**config.mk**
```make
export PLATFORM = ihp-sg13g2
export DESIGN_NAME = dmem_ctrl_flat
export DESIGN_NICKNAME = d
export VERILOG_FILES = /design/src/rtl/dmem_pkg.sv /design/src/rtl/dmem_if.sv /design/src/rtl/dmem_load_align.sv /design/src/rtl/dmem_ctrl.sv /design/src/flat_wrapper.sv
export SDC_FILE = /design/constraint.sdc
export NUM_CORES = 2
export LEC_CHECK = 0
export BUFFER_PORTS_ARGS = -buffer_cell sg13g2_buf_2
export CAP_MARGIN = 20
export CORE_MARGIN = 25
export CORE_UTILIZATION = 28
export CTS_BUF_LIST = sg13g2_buf_16
export CTS_CLUSTER_DIAMETER = 120
export DETAILED_ROUTE_END_ITERATION = 10
export PLACE_DENSITY = 0.39
export SLEW_MARGIN = 20
export SYNTH_ARGS = -nofsm -noshare
export SYNTH_HDL_FRONTEND = slang
export SYNTH_HIERARCHICAL = 1
export SYNTH_SLANG_ARGS = --single-unit
```
**constraint.sdc**
```tcl
create_clock -name clk -period 5.65 [get_ports clk]
set_input_delay 0.565 -clock clk [delete_from_list [all_inputs] [get_ports clk]]
set_output_delay 0.565 -clock clk [all_outputs]
set_load 0.1 [all_outputs]
```
**src/rtl/dmem_pkg.sv**
```systemverilog
// Shared types for the MEM-stage data memory: access sizes, controller states, lane width.
package dmem_pkg;

    typedef enum logic [1:0] {
        SZ_BYTE = 2'b00,
        SZ_HALF = 2'b01,
        SZ_WORD = 2'b10,
        SZ_RSVD = 2'b11
    } size_e;

    typedef enum logic {
        S_INIT = 1'b0,
        S_IDLE = 1'b1
    } state_e;

    // Byte-lane select is address[1:0] within a 32-bit word
    localparam int LANE_W = 2;

endpackage

```
**src/rtl/dmem_if.sv**
```systemverilog
// Request/response bundle between the EX/MEM register, the data memory and the MEM/WB register.
interface dmem_if #(
    parameter int ADDR_WIDTH = 32
);
    logic                  req;
    logic                  write;
    logic [1:0]            size;
    logic                  unsigned_ld;
    logic [ADDR_WIDTH-1:0] address;
    logic [31:0]           write_data;
    logic                  ready;
    logic                  read_valid;
    logic [31:0]           read_data;
    logic                  misaligned;

    modport master (
        output req, write, size, unsigned_ld, address, write_data,
        input  ready, read_valid, read_data, misaligned
    );

    modport slave (
        input  req, write, size, unsigned_ld, address, write_data,
        output ready, read_valid, read_data, misaligned
    );
endinterface

```
**src/rtl/dmem_load_align.sv**
```systemverilog
// Lane select + sign/zero extension of a load, and alignment check shared with stores.
// Latency: purely combinational.
// Backpressure: none; evaluated every cycle regardless of acceptance.
module dmem_load_align
    import dmem_pkg::*;
(
    input  logic [31:0]       rd_word,
    input  logic [LANE_W-1:0] lane,
    input  logic [1:0]        size,
    input  logic              unsigned_ld,
    output logic [31:0]       result,
    output logic              misaligned
);
    logic [31:0] shifted;

    assign shifted = rd_word >> {lane, 3'b000};

    always_comb begin
        result     = '0;
        misaligned = 1'b0;
        case (size_e'(size))
            SZ_BYTE: result = {{24{~unsigned_ld & shifted[7]}}, shifted[7:0]};
            SZ_HALF: begin
                misaligned = lane[0];
                result     = {{16{~unsigned_ld & shifted[15]}}, shifted[15:0]};
            end
            SZ_WORD: begin
                misaligned = (lane != '0);
                result     = rd_word;
            end
            default: misaligned = 1'b1;
        endcase
    end
endmodule

```
**src/rtl/dmem_ctrl.sv**
```systemverilog
// Byte/half/word data memory for the MEM stage; DMEM_CLEAR_EN adds a post-reset zero-fill.
// Latency: stores commit at the accepting edge; load data and read_valid are registered, one cycle.
// Backpressure: ready low while initialising; requests seen with ready low are dropped.
module dmem_ctrl
    import dmem_pkg::*;
#(
    parameter int DEPTH      = 64,
    parameter int ADDR_WIDTH = 32
) (
    input  logic clk,
    input  logic reset_n,
    dmem_if.slave bus
);
    localparam int IDX_W = $clog2(DEPTH);

    logic [31:0]       mem [DEPTH];
    state_e            state_q, state_d;
    logic [IDX_W-1:0]  idx;
    logic [LANE_W-1:0] lane;
    logic [31:0]       ld_result;
    logic              mis;
    logic              accept, ld_ok, st_ok;
    logic [3:0]        be;
    logic [31:0]       wdat;
    logic              clr_we, clr_done;
    logic [IDX_W-1:0]  clr_idx;
    logic              read_valid_q, misaligned_q;
    logic [31:0]       read_data_q;
    logic              unused_addr;

    // Upper address bits wrap away by design
    assign unused_addr = ^bus.address;
    assign idx         = bus.address[2 +: IDX_W];
    assign lane        = bus.address[LANE_W-1:0];

    assign accept = bus.req && (state_q == S_IDLE);
    assign ld_ok  = accept && !bus.write && !mis;
    assign st_ok  = accept &&  bus.write && !mis;

    dmem_load_align u_load_align (
        .rd_word     (mem[idx]),
        .lane        (lane),
        .size        (bus.size),
        .unsigned_ld (bus.unsigned_ld),
        .result      (ld_result),
        .misaligned  (mis)
    );

    // Store data is replicated across lanes; byte enables pick the target lane(s)
    always_comb begin
        be   = '0;
        wdat = bus.write_data;
        case (size_e'(bus.size))
            SZ_BYTE: begin
                be   = 4'b0001 << lane;
                wdat = {4{bus.write_data[7:0]}};
            end
            SZ_HALF: begin
                be   = lane[1] ? 4'b1100 : 4'b0011;
                wdat = {2{bus.write_data[15:0]}};
            end
            SZ_WORD: be = 4'b1111;
            default: be = '0;
        endcase
    end

`ifdef DMEM_CLEAR_EN
    logic [IDX_W-1:0] clr_cnt_q;

    always_ff @(posedge clk or negedge reset_n) begin
        if (!reset_n) begin
            clr_cnt_q <= '0;
        end else if (state_q == S_INIT) begin
            clr_cnt_q <= clr_cnt_q + 1'b1;
        end
    end

    assign clr_we   = (state_q == S_INIT);
    assign clr_idx  = clr_cnt_q;
    assign clr_done = (clr_cnt_q == '1);
`else
    assign clr_we   = 1'b0;
    assign clr_idx  = '0;
    assign clr_done = 1'b1;
`endif

    always_ff @(posedge clk) begin
        if (clr_we) begin
            mem[clr_idx] <= '0;
        end else if (st_ok) begin
            for (int b = 0; b < 4; b++) begin
                if (be[b]) mem[idx][8*b +: 8] <= wdat[8*b +: 8];
            end
        end
    end

    always_ff @(posedge clk or negedge reset_n) begin
        if (!reset_n) state_q <= S_INIT;
        else          state_q <= state_d;
    end

    always_comb begin
        state_d = state_q;
        case (state_q)
            S_INIT:  if (clr_done) state_d = S_IDLE;
            S_IDLE:  state_d = S_IDLE;
            default: state_d = S_INIT;
        endcase
    end

    always_ff @(posedge clk or negedge reset_n) begin
        if (!reset_n) begin
            read_valid_q <= 1'b0;
            read_data_q  <= '0;
            misaligned_q <= 1'b0;
        end else begin
            read_valid_q <= ld_ok;
            misaligned_q <= accept && mis;
            if (ld_ok) read_data_q <= ld_result;
        end
    end

    assign bus.ready      = (state_q == S_IDLE);
    assign bus.read_valid = read_valid_q;
    assign bus.read_data  = read_data_q;
    assign bus.misaligned = misaligned_q;
endmodule

```
**src/flat_wrapper.sv**
```systemverilog
// flat-port wrapper written by rule: the top's interface ports become plain ports
module dmem_ctrl_flat import dmem_pkg::*;
#(
    parameter int DEPTH      = 64,
    parameter int ADDR_WIDTH = 32
)
  (clk, reset_n, bus_req, bus_write, bus_size, bus_unsigned_ld, bus_address, bus_write_data, bus_ready, bus_read_valid, bus_read_data, bus_misaligned);
  dmem_if #(.ADDR_WIDTH(ADDR_WIDTH)) bus_i ();
  input  logic clk;
  input  logic reset_n;
  input wire logic [$bits(bus_i.req)-1:0] bus_req;
  input wire logic [$bits(bus_i.write)-1:0] bus_write;
  input wire logic [$bits(bus_i.size)-1:0] bus_size;
  input wire logic [$bits(bus_i.unsigned_ld)-1:0] bus_unsigned_ld;
  input wire logic [$bits(bus_i.address)-1:0] bus_address;
  input wire logic [$bits(bus_i.write_data)-1:0] bus_write_data;
  output wire logic [$bits(bus_i.ready)-1:0] bus_ready;
  output wire logic [$bits(bus_i.read_valid)-1:0] bus_read_valid;
  output wire logic [$bits(bus_i.read_data)-1:0] bus_read_data;
  output wire logic [$bits(bus_i.misaligned)-1:0] bus_misaligned;
  assign bus_i.req = bus_req;
  assign bus_i.write = bus_write;
  assign bus_i.size = bus_size;
  assign bus_i.unsigned_ld = bus_unsigned_ld;
  assign bus_i.address = bus_address;
  assign bus_i.write_data = bus_write_data;
  assign bus_ready = bus_i.ready;
  assign bus_read_valid = bus_i.read_valid;
  assign bus_read_data = bus_i.read_data;
  assign bus_misaligned = bus_i.misaligned;
  dmem_ctrl #(.DEPTH(DEPTH), .ADDR_WIDTH(ADDR_WIDTH)) u_core (.clk(clk), .reset_n(reset_n), .bus(bus_i));
endmodule
```
[Yosys cells after proc, flatten, opt, wreduce, memory -nomap -nowiden]
Memories as Yosys holds them, arrays and structs flattened.
Index checks and enable logic that the tools add are counted.
Word-level totals
  output and inout port bits: 35
  input bits: 71
  memory bits (writable): 2048
  memories kept: 1
  flip-flop bits (word level): 35
  logic and storage cells: 39
Memories
  u_core.mem: depth 64, bits a word 32, rd ports 1, clocked after memory_dff 0, wr ports 1, line dmem_ctrl.sv:16  | logic [31:0] mem [DEPTH];
Operators by class
  equal/unequal tests: 2
  reductions and logical operators: 10
  shift-type cells: 2
  bitwise operators: 3
  mux-type cells: 17
Operator list (count)
  32-bit one-hot mux with 3 select lines: 1
  32-bit one-hot mux with 2 select lines: 1
  32-bit by 5-bit right shift with 16-bit output: 1
  1-bit two-way mux: 12
  4-bit one-hot mux with 3 select lines: 1
  1-bit logical AND: 6
  4-bit two-way mux: 1
  1-bit by 2-bit left shift with 4-bit output, first input constant: 1
  1-bit one-hot mux with 3 select lines: 1
  1-bit AND: 2
  2-bit by 1-bit == test with 1-bit output, second input constant: 1
  2-bit == test, second input constant: 1
  1-bit zero test: 2
  2-bit zero test: 1
  2-bit nonzero test: 1
  1-bit NOT: 1

[Depth between registers and ports, before layout]
  depth in word-level cells: 6
  depth in mapped cells: 17
  mapped depth without buffers: 11

[Modules after synthesis]
Netlist, hierarchy kept.
By module, submodules not included
  dmem_ctrl: times used 1, area each 184566.3 µm², seq. area each 102043.7 µm², cells each 7951
  dmem_load_align: times used 1, area each 1298.4 µm², seq. area each 0.0 µm², cells each 120

[Worst setup path before layout]
Ideal clock, no wire load.
  path type: input-to-reg
  from: input port bus_address[3]
  to: register u_core.read_data_q[17], in the netlist u_core/bus.read_data[17]
  stages on the path: 16
  required time: 5.524 ns
  setup slack: 3.161 ns
  buffers on the path: 7
  arrival time: 2.363 ns
  library setup time: 0.126 ns
  cells stage by stage: buf_4 > buf_8 > buf_8 > buf_8 > buf_8 > buf_4 > mux4_1 > mux2_1 > a22oi_1 > nand4_1 > mux2_1 > a22oi_1 > a21oi_2 > buf_8 > a21o_1 > mux2_1
On the way
  cells in the longest elaborated chain, start to end: 4
  elaborated cells between the ends (all ways): 5
  classes of those cells: shift: 1; mux: 1; bitwise: 2; memory: 1
RTL lines
  start, declared: line flat_wrapper.sv:15  | input wire logic [$bits(bus_i.address)-1:0] bus_address;
  memory read 64 x 32 bit (*)
  32-bit by 5-bit right shift with 16-bit output: line dmem_load_align.sv:16  | assign shifted = rd_word >> {lane, 3'b000};
  1-bit AND (on tied branches): line dmem_load_align.sv:25, dmem_load_align.sv:22
  32-bit one-hot mux with 3 select lines (*): line dmem_load_align.sv:21  | case (size_e'(size))
  net u_core.ld_result[17]: line dmem_ctrl.sv:20  | logic [31:0] ld_result;
  end signal, assigned: line dmem_ctrl.sv:119  | if (ld_ok) read_data_q <= ld_result;
  end, declared: line dmem_ctrl.sv:28  | logic [31:0] read_data_q;
Mark *: on every way through the listed nets, which the timed path passes. The rest lies on a longest branch.
A chain may end at the register's enable or synchronous reset.

[Worst setup path after layout]
  from: input port bus_address[2]
  to: register u_core.read_data_q[28], in the netlist u_core/bus.read_data[28]
Same word-level chain as after synthesis.

==> results.ini <==
[outcome]
outcome=finished with violations
violations=fanout limit

[grt]
grt-ovfl-total=0
grt_pass1_vias=72210
antenna_found_initial=19
grt_max_degree=17
grt_util_all_layers_pct=8.768
grt_pass1_wl_mm=712.7

[route]
vias=67630
drtAntennaViolNets=0
route.detailed.drc=0
drt_iter0_markers=3552
wl_metal3_mm=256.4
wire_per_inst_um=49.52
routed_wl_mm=528.9
first_pass_iters=5
via_per_inst=6.332
wl_metal4_mm=12.53
wl_metal2_mm=259.5

[yosys]
synthTopCellsByArea=dfrbpq_1, mux2_1, buf_4, a21oi_1, mux4_1
syn_inst=8071
yosysWarnings=5
ys.flop_type=dfrbpq_1
synth.top_cells.by_count=dfrbpq_1, mux2_1, a21oi_1
yosys.area.top_type=dfrbpq_1
ys_types=39
ys_seq_area_share_pct=54.90
synth_top_area_share_pct=54.90
synthesis.area_um2=185900
syn_area_per_cell_um2=23.03
ys_ff_latch=2083
synthMostInstantiatedCell=dfrbpq_1

[die]
io_pins=106
rows=215
die-area_um2=747800
tap_cells=0
die_x_um=864.8
core_area_um2=661600
fp.dieH_um=864.8
initial_utilization_pct=28.10

[power_and_ir_drop]
ir_drop_v=0.004078
p_per_area_nw_per_um2=177.2
p_leak_nw=29400
power.total_w=0.03742

[place]
globalplace.congestion=0.4490
portBuffers=81
hpwl_mm=396.5

[setup_path]
cp_common_cell=buf_1
cp_num_cells=14
required_ns=6.03
crit_chain=buf_2 -> buf_1 -> buf_1 -> nor2b_1 -> buf_1 -> a221oi_1 -> o21ai_1 -> or4_1 -> mux4_1 -> o21ai_1 -> a21oi_2 -> buf_1 -> a21o_1 -> mux2_1
crit_slowest_cell=nor2b_1
crit_family=buffers and inverters
crit_path_max_incr_delay_ns=0.91
critPathBufInv=5
start_kind=input port
path_max_fanout=8
endpoint_kind=flop
crit_type=input port to flop
rr_worst_depth=8
crit_arrival_ns=4.45

[worst_hold_path]
min_path_type=flop to flop
whs_path_depth=2

[sta]
skew_ns=0.02213
drv_fanout=7
finalHoldViolCount=0
rsz0062_at_grt=no
fin_crit_ns=4.064
maxSlewViolCount=0
max-slew-margin-rel_pct=45.79
period_share_pct=71.93
fmax_mhz=246.1
tightest_slew_ns=1.359
finalSetupTns_ns=0
setup_violations=0

[cts]
cts_resized=0
cts_sinks=2083
htreeDepth=6
clkSlewWorstSetupHoldPaths_ns=0.03
clockBufferDepth=4
cts_setup_buffers=0
cts_buffers=330
cts_root_buf=buf_16
clock_latency_ns=0.51
cts_tree=done
hold_buffers=0

[flow_run]
maxCapViolCount=0

[cells_and_area]
fin_nets=10680
post_route_cells_drive_above_1_share_pct=5.682
area_growth_pct=13.60

worst register-to-register path: cells and delay by family (launching register included):
family / cells / stage delay (ns)
buffers and inverters: 3 / 0.89
and+or+nand+nor: 4 / 1.38
DFF: 1 / 0.36
muxes: 1 / 0.28
through the flow:
step                setup slack (ns)  utilization [%]  instances  hold WS [ns]  cell area (µm²)
global placement               1.007            29.23      10270        0.2720           193400
finish                         1.586            31.92      10680        0.2818           211200
global route                   1.435            31.90      10670        0.1208           211100
floorplan                      3.161                -      10120        0.2618           200700
CTS                            1.716            31.90      10670        0.1235           211100
detailed placement            0.9764            29.23      10270        0.2763           193400
layout make-up:
type,count,area [µm²]
Antenna cell,14,76.20
Clock buffer,389,17650
Clock inverter,3,21.77
Fill cell,42050,450500
Inverter,30,170.6
Multi-Input combinational cell,4958,67470
Sequential cell,2083,102000
Tie cell,2049,14870
Timing Repair Buffer,1154,8851
kinds of logic after synthesis:
kind of cell	Yosys count	share of synthesized area (%)
AO/OA/AOI/OAI	1614	8.945
AND/OR/NAND/NOR	1290	5.846
multiplexers	2054	21.50
buffers and inverters	1029	8.800
flip-flops	2083	54.90
other	1	0.003905
layout by cell type (no fill, tap or decap), types with 22 or more instances in the layout:
| cell type | n |
|---|---|
| nor3_1 | 42 |
| buf_4 | 22 |
| a221oi_1 | 197 |
| a22oi_1 | 399 |
| mux2_1 | 1917 |
| a21o_1 | 51 |
| nand2b_1 | 116 |
| nor2b_1 | 27 |
| nor2_1 | 508 |
| mux4_1 | 135 |
| o21ai_1 | 379 |
| buf_1 | 974 |
| nand3_1 | 226 |
| nand2_1 | 207 |
| dfrbpq_1 | 2083 |
| and2_1 | 56 |
| inv_1 | 28 |
| buf_16 | 389 |
| tiehi | 2049 |
| buf_2 | 156 |
| a21oi_1 | 585 |
worst paths after layout:
path                                     from                  endpoint  slack [ns]
setup reg to reg             u_core/bus.ready        u_core/mem[28][12]        2.61
setup / recovery               bus_address[2]  u_core/bus.read_data[28]        1.59
max in group asynchronous             reset_n   u_core/bus.read_data[2]        4.39
min in group asynchronous             reset_n  u_core/bus.read_data[28]        0.35
hold / removal             u_core/mem[34][18]        u_core/mem[34][18]        0.28
hold reg to reg            u_core/mem[34][18]        u_core/mem[34][18]        0.28
power breakdown:
group | internal, W | total [W] | switching [W]
Combinational | 0.000513 | 0.00178 | 0.00127
Sequential | 0.0204 | 0.0205 | 0.000134
Clock | 0.00999 | 0.0151 | 0.00512
sequential cells by signal, indices dropped and copies added, names as in the netlist:
| signal | count |
|---|---|
| u_core/bus.read_data | 32 |
| u_core/bus.read_valid | 1 |
| u_core/mem | 2048 |
| u_core/bus.ready | 1 |
| u_core/bus.misaligned | 1 |
metal layers:
metal / up-vias / global-route usage (%) / part of all wire (%)
Metal4: 25 / 0.1282 / 2.4
Metal2: 32560 / 19.58 / 49
Metal5: - / 0.01245 / 0.086
Metal1: 33990 / - / -
Metal3: 1055 / 15.65 / 48
(Power assumes the default switching activity.)
